[src/rtl/fpu_cmd_queue.sv]
// fpu_cmd_queue: command FIFO feeding a single-issue FPU core, with local sign/move ops and in-order results
module fpu_cmd_queue #(
   parameter int DEPTH = 4,
   parameter int TAG_W = 4
) (
   input  logic                     clk,
   input  logic                     rst,
   input  logic                     in_valid,
   output logic                     in_ready,
   input  logic [2:0]               in_op,
   input  logic [31:0]              in_a,
   input  logic [31:0]              in_b,
   input  logic [TAG_W-1:0]         in_tag,
   output logic                     core_start,
   output logic [2:0]               core_op,
   output logic [31:0]              core_n1,
   output logic [31:0]              core_n2,
   input  logic [31:0]              core_result,
   input  logic                     core_done,
   input  logic                     core_busy,
   output logic                     out_valid,
   input  logic                     out_ready,
   output logic [31:0]              out_result,
   output logic [TAG_W-1:0]         out_tag,
   output logic [$clog2(DEPTH):0]   count
);
   localparam int AW = $clog2(DEPTH);
   typedef enum logic [1:0] {IDLE, ISSUE, WAIT, OUT} state_t;
   state_t            state, next_state;
   logic [2:0]        op_mem  [DEPTH];
   logic [31:0]       a_mem   [DEPTH];
   logic [31:0]       b_mem   [DEPTH];
   logic [TAG_W-1:0]  tag_mem [DEPTH];
   logic [AW-1:0]     wr_ptr, rd_ptr;
   logic [2:0]        head_op;
   logic [31:0]       head_a, head_b, local_res;
   logic [TAG_W-1:0]  head_tag;
   logic              push, pop, start_d, valid_d;
   // FSM state register
   always_ff @(posedge clk or posedge rst)
      if (rst) state <= IDLE;
      else     state <= next_state;
   // Next state: pop only when idle, nothing pending at the output and the core is free
   always_comb begin
      pop        = state == IDLE && count != '0 && !out_valid && !core_busy;
      next_state = pop                                     ? (head_op[2] ? OUT : ISSUE) :
                   state == ISSUE                          ? WAIT :
                   (state == WAIT && core_done)            ? OUT  :
                   (state == OUT && out_valid && out_ready) ? IDLE : state;
   end
   // Outputs decoded from state, plus FIFO head and local op results
   always_comb begin
      in_ready  = count < (AW+1)'(DEPTH);
      push      = in_valid && in_ready;
      head_op   = op_mem[rd_ptr];
      head_a    = a_mem[rd_ptr];
      head_b    = b_mem[rd_ptr];
      head_tag  = tag_mem[rd_ptr];
      start_d   = state == ISSUE;
      valid_d   = state == OUT && !(out_valid && out_ready);
      local_res = head_op[1:0] == 2'b00 ? {~head_a[31], head_a[30:0]} :
                  head_op[1:0] == 2'b01 ? head_a :
                  head_op[1:0] == 2'b10 ? {1'b0, head_a[30:0]} : 32'h7FC0_0000;
   end
   // FIFO storage has no reset so it can map to plain RAM
   always_ff @(posedge clk)
      if (push) begin
         op_mem[wr_ptr]  <= in_op;
         a_mem[wr_ptr]   <= in_a;
         b_mem[wr_ptr]   <= in_b;
         tag_mem[wr_ptr] <= in_tag;
      end
   // Pointers, occupancy, core operand latch and registered result outputs
   always_ff @(posedge clk or posedge rst)
      if (rst) begin
         wr_ptr     <= '0;
         rd_ptr     <= '0;
         count      <= '0;
         core_start <= 1'b0;
         core_op    <= '0;
         core_n1    <= '0;
         core_n2    <= '0;
         out_valid  <= 1'b0;
         out_result <= '0;
         out_tag    <= '0;
      end else begin
         if (push) wr_ptr <= wr_ptr + AW'(1);
         if (pop) begin
            rd_ptr  <= rd_ptr + AW'(1);
            out_tag <= head_tag;
            if (head_op[2]) out_result <= local_res;
            else begin
               core_op <= head_op;
               core_n1 <= head_a;
               core_n2 <= head_b;
            end
         end
         if (state == WAIT && core_done) out_result <= core_result;
         count      <= count + (AW+1)'(push) - (AW+1)'(pop);
         core_start <= start_d;
         out_valid  <= valid_d;
      end
endmodule
[config.mk]
export PLATFORM = asap7
export DESIGN_NAME = fpu_cmd_queue
export DESIGN_NICKNAME = d
export VERILOG_FILES = /design/src/rtl/fpu_cmd_queue.sv
export SDC_FILE = /design/constraint.sdc
export NUM_CORES = 1
export LEC_CHECK = 0
export BUFFER_PORTS_ARGS = -buffer_cell BUFx2_ASAP7_75t_R
export CAP_MARGIN = 10
export CELL_PAD_IN_SITES_DETAIL_PLACEMENT = 1
export CELL_PAD_IN_SITES_GLOBAL_PLACEMENT = 1
export CORE_UTILIZATION = 52
export CORNER = TC
export CTS_BUF_LIST = BUFx4_ASAP7_75t_R BUFx8_ASAP7_75t_R
export DETAILED_ROUTE_END_ITERATION = 8
export PLACE_DENSITY_LB_ADDON = 0.1
export SLEW_MARGIN = 20
export SYNTH_ARGS = -nofsm -noshare
export SYNTH_HDL_FRONTEND = slang
export SYNTH_SLANG_ARGS = --single-unit
[constraint.sdc]
# times in ps, capacitances in fF
create_clock -name clk -period 600 [get_ports clk]
set_input_delay 120 -clock clk [delete_from_list [all_inputs] [get_ports clk]]
set_output_delay 120 -clock clk [all_outputs]
set_load 3 [all_outputs]
* After elaboration in Yosys (flattened, before gate mapping)
Memories as Yosys holds them, arrays and structs flattened. A register that Yosys moved wholly into a read port is not among the register bits.
Cells that the tools add are included.
** Operators by class
- Equal/unequal tests :: 5
- Reductions and logical operators :: 20
- Bitwise gates (word level) :: 2
- Add/sub/neg operators :: 4
- Order comparisons :: 1
- Mux-type cells :: 13
** Operator list (count)
- $mux 32 :: 5
- $mux 31 :: 1
- $mux 2 :: 5
- $logic_and 1x1->1 :: 9
- $eq 2x2->1 const B :: 3
- $add 2x1->2 const B :: 2
- $eq 2x1->1 const B :: 2
- $logic_not 2->1 :: 2
- $reduce_and 2->1 :: 2
- $reduce_bool 2->1 :: 2
- $reduce_bool 4->1 :: 1
- $add 3x1->3 :: 1
- $logic_not 1->1 :: 3
- $lt 3x3->1 const B :: 1
- $reduce_bool 3->1 :: 1
- $sub 3x1->3 :: 1
- $mux 1 :: 2
- $not 1->1 :: 2
** Storage, ports and cells
- Register bits after elaboration :: 77
- RAM bits :: 284
- Logic and storage cells :: 58
- Memories kept :: 4
- Input bits :: 109
- Output and inout port bits :: 109
** Memory list
- a_mem :: depth 4, width 32, rd ports 1, clocked after memory_dff 0, wr ports 1, line 31 : logic [31:0] a_mem [DEPTH];
- b_mem :: depth 4, width 32, rd ports 1, clocked after memory_dff 1, wr ports 1, line 32 : logic [31:0] b_mem [DEPTH];
- tag_mem :: depth 4, width 4, rd ports 1, clocked after memory_dff 1, wr ports 1, line 33 : logic [TAG_W-1:0] tag_mem [DEPTH];
- op_mem :: depth 4, width 3, rd ports 1, clocked after memory_dff 0, wr ports 1, line 30 : logic [2:0] op_mem [DEPTH];

* Longest topological paths before layout
Gate-level depths: netlist of the first run.
An unclocked memory read counts as a cell.
- Word-level depth :: 8
- Depth in mapped cells :: 9
- Mapped depth without buffers :: 7

* Worst setup path after synthesis of the first run
No wires, ideal clock.
- Kind :: input-to-reg
- Start point :: in core_busy
- End point :: reg out_result[22]
- Setup time :: 28.3 ps
- Data required time :: 571.7 ps
- Cell stages on the path :: 7
- Data arrival time :: 298.7 ps
- Buffers on the path :: 2
- Path slack :: 273.0 ps
- Path through :: INVx1 -> AND5x2 -> OAI21x1 -> AND2x4 -> BUFx6f -> BUFx6f -> AOI221x1
** Between the ends
- Word-level cells in the longest chain between the ends :: 4
** Ends and longest elaborated chain
- start: declaration :: line 20 : input logic core_busy,
- $logic_not 1->1 :: line 45 : pop = state == IDLE && count != '0 && !out_valid && !core_busy;
- $logic_and 1x1->1 :: line 45
- $reduce_bool 2->1 (no source line)
- $reduce_and 2->1 (no source line)
- end signal: assignment :: line 91 : if (head_op[2]) out_result <= local_res;
- end signal: assignment :: line 98 : if (state == WAIT && core_done) out_result <= core_result;
- end: declaration :: line 23 : output logic [31:0] out_result,
No other way between the ends.
A chain may end at the register's enable or synchronous reset.

* Worst setup path after layout of the first run
- Start point :: reg rd_ptr[1]
- End point :: reg core_n1[28]
** Between the ends
- Word-level cells in the longest chain between the ends :: 3
- Elaborated cells on any way between the ends :: 4
- Classes of those cells :: bitwise (1); reduce/logical (1); memory (2)
** Ends and longest elaborated chain
- start: declaration :: line 34 : logic [AW-1:0] wr_ptr, rd_ptr;
- start signal: assignment :: line 89 : rd_ptr <= rd_ptr + AW'(1);
- $mem_v2 4x3
- $not 1->1 (no source line)
- $reduce_and 2->1 (no source line)
- end signal: assignment :: line 81 : core_n1 <= '0;
- end signal: assignment :: line 94 : core_n1 <= head_a;
- end: declaration :: line 16 : output logic [31:0] core_n1,
Several ways; a longest one is shown, not always the timed one.

==> reports/summary.txt, run 1 <==
Run status = complete, no violations
Weighted congestion reported at the end of routability-driven placement = 0.544
Endpoints failing setup = 0
Max-slew headroom = 23.9%
Area used by multi-input combinational logic = 108 sq um
M4 Routed Length = 423 um
Ports = 218
Fraction of final layout cells with drive strength greater than 1 = 28.1%
Largest driver fanout on the critical path = 84
Master cell of the clock root buffer = BUFx8
Chain of cells forming the critical path = BUFx6f > OA211x2 > OR3x2 > BUFx6f > AND2x2 > AOI21x1
Wire length on M2 = 2150 um
First-pass iteration count of the detailed router = 4
Kind of cell adding the most delay to the critical path = simple AND/OR/NAND/NOR gates
Avg Cell Area, Syn = 0.134 sq um
DIE AREA = 581 sq um
Clock latency of the later-clocked register in the worst-skew pair = 87 ps
Synthesis-to-finish area growth = 12.1%
Post-synthesis cell area = 254 sq um
Count of different cell masters after synthesis = 37
Most used cell, CP = BUFx6f
Max Cap Viol = 0
Clock-pin slew on the worst setup and hold paths = 15 ps
Port Buffer Count = 216
Number of global-route vias before repair = 16,400
Required time of the critical path = 663 ps
Data arrival time of the critical path = 493 ps
Drt wl/cell = 2.29 um
Placed cell count = 2,269
Critical path type = reg -> reg
Clock tree from TritonCTS = done
Core area = 482 sq um
Final standard cell utilization of the core = 59.1%
Detailed Place HPWL = 3400 um
Final routed wirelength across all metal layers = 5390 um
Sequential fraction of the synthesis area = 49.4%
Vertical extent of the die = 24.1 um
Slowest stage delay, CP = 81 ps
Largest net degree at the start of global routing = 143
M3 wire length = 2560 um
Worst Setup End Kind = flip-flop
Width of the chip = 24.1 um
Prevailing post-synth register cell = DFFHQNx1
Unrepaired setup endpoints after global routing = no
Hold bufs inserted after CTS = 0
Max rail drop VDD = 5.86 mV
Global routing usage summed across all routing layers = 11.2%
Effective utilization at floorplan = 52.7%
Net total in the final layout = 2,268
Pwr per Cell Area = 14,800 nW/um^2
Number of routed nets with antenna violations = 0
Flip-flop and latch count after synthesis = 397
Main combinational cell family by area after synthesis = compound AO/OA/AOI/OAI gates
Leakage power = 213 nW
Congestion Overflow GR = 0
Fin. Hold Viols = 0
Parity-gate share of the synthesized area counting xor and xnor cells = 0.316%
Maximum clock insertion buffer count = 3
Buffers plus inverters on the worst setup path = 2
Max Transition Viols Final = 0
Non-filler instance count after layout = 2,355
TritonCTS Buffers = 48
Maximum achievable frequency = 2.32 GHz
Clock Skew = 6.11 ps
Area occupied by registers = 126 sq um
Post-detailed-route via-to-cell ratio = 7.14
Synth async-reset ratio = 28.5%
R2r setup slk = 169 ps
Hold Crit Class = in -> async
Uppermost layer routed = M5
Row Count = 81
Adder-Cell Fraction of Synth Area = 0.132%
Final setup TNS = 0 ps
Synthesized netlist cell count = 1,894
Post-CTS Repair Setup Buffers = 0
Number of diodes = 0
FILL cells = 3,484
Origin of the critical flop-to-flop path = rd_ptr[1]
Element type at the critical path start = flip-flop
Clock period minus worst slack = 431 ps
Residual DRC count = 0
Synthesized-area fraction occupied by and/or/nand/nor cells = 19.4%
Area fraction in compound gates after synthesis = 22.7%
Number of instances resized during post-cts repair = 0
Via Count = 16,800
Violation count after the first detailed-routing iteration = 402
Worst slew pin tran = 243 ps
Beginning of the critical path = rd_ptr[1]
Period utilization = 71.8%
Slowest CP cell = OR3x2
Total clock sinks = 397
CTS H-tree depth = 2
Global-route wire length before repair = 8480 um
Count of warnings emitted by yosys = 1
-- path summary, 6_finish.rpt --
kind,endpoint,cells after the start
setup / recovery,core_n1[28],6
max in group asynchronous,core_n1[9],3
min in group clk,out_result[23],3
hold reg to reg,out_result[30],1
setup reg to reg,core_n1[28],6
hold / removal,core_n2[8],2
-- layout by cell type (no fill, tap or decap), drive strengths merged, types with 3 or more instances in the layout --
cell,netlist,routed
AO21,327,327
BUF,137,322
NOR2,294,294
DFFHQN,284,284
INV,222,224
DFFASRHQN,113,113
TIEHI,1,113
NAND2,106,106
OA211,104,104
OA21,71,71
OR2,57,57
AND2,49,49
OR3,40,40
OAI21,25,25
AO221,20,20
AOI21,9,9
AOI221,9,9
XNOR2,5,5
AND4,4,4
OR4,3,3
-- report_power, final --
part	total (mW)	internal (mW)	switching, mW	leakage (nW)
registers	1.76	1.49	0.274	85.1
clock network	0.674	0.402	0.272	17.1
logic	1.78	0.911	0.867	111
total	4.21	2.80	1.41	213
-- registers in the layout, summed over array words and instances, names as in the netlist --
register	flops
out_tag	4
rd_ptr	2
op_mem	12
out_result	32
core_op	2
count	3
tag_mem	16
out_valid	1
core_start	1
state	2
wr_ptr	2
core_n2	32
a_mem	128
b_mem	128
core_n1	32
-- metrics by stage --
step	setup slack, ps	area [sq um]	power, mW	hold WS [ps]
global route	153	285	4.37	48.5
floorplan	178	259	3.28	59.4
detailed placement	162	272	3.56	62.8
global placement	162	272	3.53	62.0
finish	169	285	4.21	54.7
CTS	168	285	4.23	52.3
-- cells in the mapped netlist, types with 5 or more instances --
library cell,count,area share [%]
OA211x2,104,4.8
AOI221x1,9,0.72
DFFASRHQNx1,113,17
NOR2x1,294,10
AO221x1,20,1.1
OR2x2,57,2.0
AOI21x1,9,0.41
NAND2x1,106,3.6
OAI21x1,25,1.1
DFFHQNx1,284,33
BUFx6f,5,0.29
BUFx2,128,3.7
AND2x2,48,1.7
XNOR2x2,5,0.32
OR3x1,39,1.3
OA21x2,71,2.9
AO21x1,327,11
INVx1,221,3.8
-- worst reg2reg max path, stage by stage, from the launching register on --
cell	delay (ps)
DFFASRHQNx1	69
BUFx6f	58
OA211x2	79
OR3x2	81
BUFx6f	61
AND2x2	47
AOI21x1	12
-- cell families (layout without fill, tap and decap cells) --
logic type / after synthesis / count (layout)
DFF: 397 / 397
xor gates and xnor gates: 5 / 5
adders and majority gates: 2 / 2
buffers and inverters: 359 / 546
AOI/OAI and AO/OA: 571 / 571
other: 2 / 114
and+or+nand+nor: 558 / 558
-- metal layers --
metal  GRT usage, %  vias up
M7                0        -
M6                0        0
M5             3.65        0
M4             2.80      194
M3             22.5      746
M2             25.9     9302
M1                -     6567
-- cell type report --
class / instances / share of cell area [%]
flip-flops and latches: 397 / 44.1
clock inverters: 2 / 0.0563
repair buffers: 239 / 6.60
well taps: 162 / 1.66
inverters: 222 / 3.43
multi-input cells: 1136 / 37.9
tie cells: 114 / 1.75
clock buffers: 83 / 4.48
(Power assumes the default switching activity.)
==> inputs of run 2 (changes only) <==
CORE_UTILIZATION = 48   (was 52)
clock period = 400 ps   (was 600 ps; I/O delays follow)
==> run 2 against run 1 <==
Against the previous run:
- clock power rose by 50%
- utilization fell by 4.0 points
- sequential share of layout area fell by 0.32 points
- non-clock buffer count rose by 18
- setup slack got worse by 130 ps
- critical path depth did not move
- clock skew rose by 0.44 ps
- final area rose by 0.73%
- first-iteration DRC count fell by 14%
- final cell count rose by 1.1%
- sequential cell count did not move
- hold slack got worse by 39 ps
- largest power group unchanged
==> reports/summary.txt, run 2 (same netlist as run 1, synthesis figures left out) <==
Largest driver fanout on the critical path = 37
Max Cap Viol = 0
Global-route wire length before repair = 8600 um
Number of instances resized during post-cts repair = 0
Run status = complete, no violations
Synthesis-to-finish area growth = 12.9%
Post-detailed-route via-to-cell ratio = 7.08
Hold bufs inserted after CTS = 0
Fraction of final layout cells with drive strength greater than 1 = 28.8%
Core area = 521 sq um
Worst slew pin tran = 238 ps
Slowest stage delay, CP = 75 ps
Post-place setup slack = 53.7 ps
Most common library cell in the layout ignoring fill and taps = AO21x1
Clock-pin slew on the worst setup and hold paths = 15 ps
Final setup TNS = 0 ps
Required time of the critical path = 479 ps
Vertical extent of the die = 25.0 um
Maximum clock insertion buffer count = 3
Most Crowded Layer GR = M2
Regs by FF count = a_mem (128), b_mem (128)
Final routed wirelength across all metal layers = 5540 um
Pwr per Cell Area = 22,000 nW/um^2
Clock tree from TritonCTS = done
Maximum achievable frequency = 2.76 GHz
Slowest CP cell = DFFASRHQNx1
Via Count = 16,900
Hold depth = 3
Leakage power = 217 nW
Width of the chip = 25.0 um
Number of global-route vias before repair = 16,500
Master cell of the clock root buffer = BUFx8
Minimum setup slack in the final design = 38.3 ps
Clock period minus worst slack = 362 ps
Max rail drop VDD = 5.96 mV
Number of routed nets with antenna violations = 0
Final standard cell utilization of the core = 55.1%
R2R depth = 6
M4 track demand over resource in global routing = 2.75%
Effective utilization at floorplan = 48.8%
PnR Total Power = 6.32 mW
Fin. Hold Viols = 0
Row Count = 84
Element type at the critical path start = flip-flop
Period utilization = 90.4%
Violation count after the first detailed-routing iteration = 346
Total clock sinks = 397
Chain of cells forming the critical path = AND3x1 > OR4x1 > OR3x2 > BUFx6f > OR3x1 > OA21x2
Largest net degree at the start of global routing = 96
Number of diodes = 0
Worst Setup End Kind = flip-flop
Endpoints failing setup = 0
Residual DRC count = 0
Port Buffer Count = 216
Global routing usage summed across all routing layers = 10.8%
Commonest cells after routing, fill and taps aside = AO21x1, NOR2x1, DFFHQNx1, INVx1, BUFx2
GR Util M3 = 21.7%
Max Transition Viols Final = 0
DIE AREA = 625 sq um
Congestion Overflow GR = 0
Weighted congestion reported at the end of routability-driven placement = 0.542
Critical path type = reg -> reg
Post-CTS Repair Setup Buffers = 0
Hold Crit Class = in -> reg
CTS H-tree depth = 2
Detailed Place HPWL = 3610 um
R2r setup slk = 38 ps
Max-slew headroom = 25.6%
Clock Skew = 6.55 ps
TritonCTS Buffers = 48
Unrepaired setup endpoints after global routing = no
Clock latency of the later-clocked register in the worst-skew pair = 88 ps
First-pass iteration count of the detailed router = 4
Net total in the final layout = 2,286
Ports = 218
Drt wl/cell = 2.33 um
M2 layer usage reported by global route = 24.7%
Data arrival time of the critical path = 441 ps
[run 2: critical path: cells and delay by family (launching register included)]
family / cells / cell delay, ps
DFF: 1 / 75
buffers and inverters: 1 / 34
and+or+nand+nor: 4 / 195
AOI/OAI and AO/OA: 1 / 18
[run 2: final cells by class]
class | count | area (sq um)
Clock buffer | 81 | 12.4
Clock inverter | 6 | 0.365
Fill cell | 3655 | 233
Inverter | 222 | 9.77
Multi-Input combinational cell | 1136 | 108
Sequential cell | 397 | 126
Tap cell | 168 | 4.90
Tie cell | 114 | 4.99
Timing Repair Buffer | 257 | 20.8
[run 2: power by group]
group / total (mW) / internal [mW] / switching (mW) / leakage [nW]
logic: 2.69 / 1.38 / 1.31 / 115
clock network: 1.01 / 0.588 / 0.418 / 16.8
registers: 2.63 / 2.23 / 0.398 / 85.1
total: 6.32 / 4.20 / 2.13 / 217
[run 2: worst paths after layout]
| kind | from | endpoint |
|---|---|---|
| max | count[0] | core_n2[6] |
| min in group asynchronous | rst | core_n1[22] |
| min | core_result[28] | out_result[28] |
| max in group asynchronous | rst | out_tag[3] |
| min reg2reg | out_result[30] | out_result[30] |
| max reg2reg | count[0] | core_n2[6] |
[run 2: layer usage]
metal	wire, um	share of wire (%)
M4	417	7.5
M5	244	4.4
M7	0	0
M6	0	0
M3	2620	47
M2	2260	41
[run 2: per-stage QoR]
| step | hold slack (ps) | cells | instance area [sq um] |
|---|---|---|---|
| 2_1_floorplan | 59.4 | 2006 | 259 |
| 3_3_place_gp | 62.1 | 2294 | 274 |
| 3_5_place_dp | 62.2 | 2294 | 274 |
| 4_1_cts | 10.8 | 2381 | 287 |
| 5_1_grt | 9.66 | 2381 | 287 |
| 6_report | 15.8 | 2381 | 287 |
==> inputs of run 3 (changes only) <==
CORE_UTILIZATION = 40   (was 48)
CTS_BUF_LIST = BUFx4_ASAP7_75t_R BUFx8_ASAP7_75t_R BUFx16f_ASAP7_75t_R   (was BUFx4_ASAP7_75t_R BUFx8_ASAP7_75t_R)
==> run 3 against run 2 <==
Against the previous run:
- global-route usage fell by 1.6 points
- via count is 2.0% lower
- wire length rose by 3.0%
- clock power is 14% lower
- critical endpoint is now core_n2[14]
==> reports/summary.txt, run 3 (same netlist as run 1, synthesis figures left out) <==
Leakage power = 215 nW
Clock tree from TritonCTS = done
Maximum achievable frequency = 2.74 GHz
Post-CTS Repair Setup Buffers = 0
Hold bufs inserted after CTS = 0
Detailed Place HPWL = 3800 um
Most Crowded Layer GR = M2
Post-detailed-route via-to-cell ratio = 6.87
Clock latency of the later-clocked register in the worst-skew pair = 95 ps
R2R depth = 6
Number of routed nets with antenna violations = 0
Row Count = 93
R2r setup slk = 35 ps
Weighted congestion reported at the end of routability-driven placement = 0.536
PnR Total Power = 6.20 mW
Ports = 218
Number of global-route vias before repair = 16,000
Effective utilization at floorplan = 40.2%
Global-route wire length before repair = 8730 um
Slowest CP cell = DFFASRHQNx1
M2 layer usage reported by global route = 22.0%
Core area = 632 sq um
Synthesis-to-finish area growth = 12.4%
Fin. Hold Viols = 0
Hold Startpoint = core_result[29]
Element type at the critical path start = flip-flop
Final Hold Slack = 7.73 ps
Largest net degree at the start of global routing = 95
Slowest stage delay, CP = 78 ps
Port Buffer Count = 216
Clock period minus worst slack = 365 ps
Drt wl/cell = 2.37 um
Required time of the critical path = 482 ps
WHS Endpoint = out_result[29]
Number of diodes = 0
Worst Setup End Kind = flip-flop
First-pass iteration count of the detailed router = 4
Critical path type = reg -> reg
Pwr per Cell Area = 21,700 nW/um^2
DIE AREA = 740 sq um
Violation count after the first detailed-routing iteration = 369
TritonCTS Buffers = 23
Run status = complete, no violations
Final setup TNS = 0 ps
Origin of the critical flop-to-flop path = rd_ptr[1]
Clock Skew = 9.45 ps
Number of instances resized during post-cts repair = 0
Congestion Overflow GR = 0
Max Transition Viols Final = 0
Commonest cells after routing, fill and taps aside = AO21x1, NOR2x1, DFFHQNx1, INVx1, BUFx2
Endpoints failing setup = 0
Worst slew pin tran = 249 ps
Data arrival time of the critical path = 447 ps
Via Count = 16,500
Hold depth = 3
FILL cells = 3,940
Unrepaired setup endpoints after global routing = no
Period utilization = 91.4%
Regs by FF count = a_mem (128), b_mem (128)
Max Cap Viol = 0
Vertical extent of the die = 27.2 um
Maximum clock insertion buffer count = 3
Global routing usage summed across all routing layers = 9.16%
Master cell of the clock root buffer = BUFx8
M4 track demand over resource in global routing = 2.07%
CTS H-tree depth = 1
Max rail drop VDD = 7.01 mV
Most common library cell in the layout ignoring fill and taps = AO21x1
Crit Reg-Reg Endpoint = core_n2[14]
Final routed wirelength across all metal layers = 5710 um
Hold Crit Class = in -> reg
Fraction of final layout cells with drive strength greater than 1 = 27.4%
Width of the chip = 27.2 um
Chain of cells forming the critical path = INVx2 > OA211x2 > OR3x2 > BUFx6f > OR3x1 > OA21x2
Clock-pin slew on the worst setup and hold paths = 17 ps
Largest driver fanout on the critical path = 37
Total clock sinks = 397
Residual DRC count = 0
Net total in the final layout = 2,266
GR Util M3 = 18.4%
Max-slew headroom = 22.2%
run 3: critical path: cells and delay by family, from the launching register on:
family,cells,cell delay (ps)
AO/OA/AOI/OAI,2,87
AND/OR/NAND/NOR,2,83
buffers and inverters,2,80
flip-flops,1,78
run 3: worst max-delay path by stage:
stage              start           to  slack, ps  cells past startpoint
2_1_floorplan        rst   core_n1[0]         18                      1
3_5_place_dp   rd_ptr[1]  core_n1[24]         42                      6
6_report       rd_ptr[1]  core_n2[14]         35                      6
3_3_place_gp   rd_ptr[1]  core_n1[24]         46                      6
5_1_grt        rd_ptr[1]  core_n2[10]         19                      6
4_1_cts        rd_ptr[1]  core_n2[10]         36                      6
run 3: cell type report:
| class | instances | area (sq um) | share of cell area, % |
|---|---|---|---|
| Sequential cell | 397 | 126 | 44.0 |
| Tie cell | 114 | 4.99 | 1.75 |
| Multi-Input combinational cell | 1136 | 108 | 37.8 |
| Timing Repair Buffer | 262 | 21.2 | 7.43 |
| Inverter | 222 | 9.77 | 3.42 |
| Tap cell | 233 | 6.79 | 2.38 |
| Clock buffer | 32 | 8.51 | 2.98 |
| Clock inverter | 9 | 0.627 | 0.219 |
run 3: metrics by stage:
stage | instances | setup slack [ps] | instance area [sq um] | utilization (%)
5_1_grt | 2405 | 19.5 | 286 | 45.2
6_report | 2405 | 34.6 | 286 | 45.2
3_3_place_gp | 2364 | 45.7 | 277 | 43.8
4_1_cts | 2405 | 36.4 | 286 | 45.2
3_5_place_dp | 2364 | 42.3 | 277 | 43.8
2_1_floorplan | 2006 | 17.9 | 259 | -
run 3: per-layer routing:
metal,up-vias,wire length (um)
M6,0,0
M1,6544,-
M4,145,396
M2,9222,2460
M3,611,2660
M7,-,0
M5,0,199
run 3: report_power, final:
part	internal [mW]	switching, mW	total [mW]
Combinational	1.38	1.33	2.71
Sequential	2.23	0.401	2.63
Clock	0.452	0.415	0.867
Total	4.06	2.14	6.20
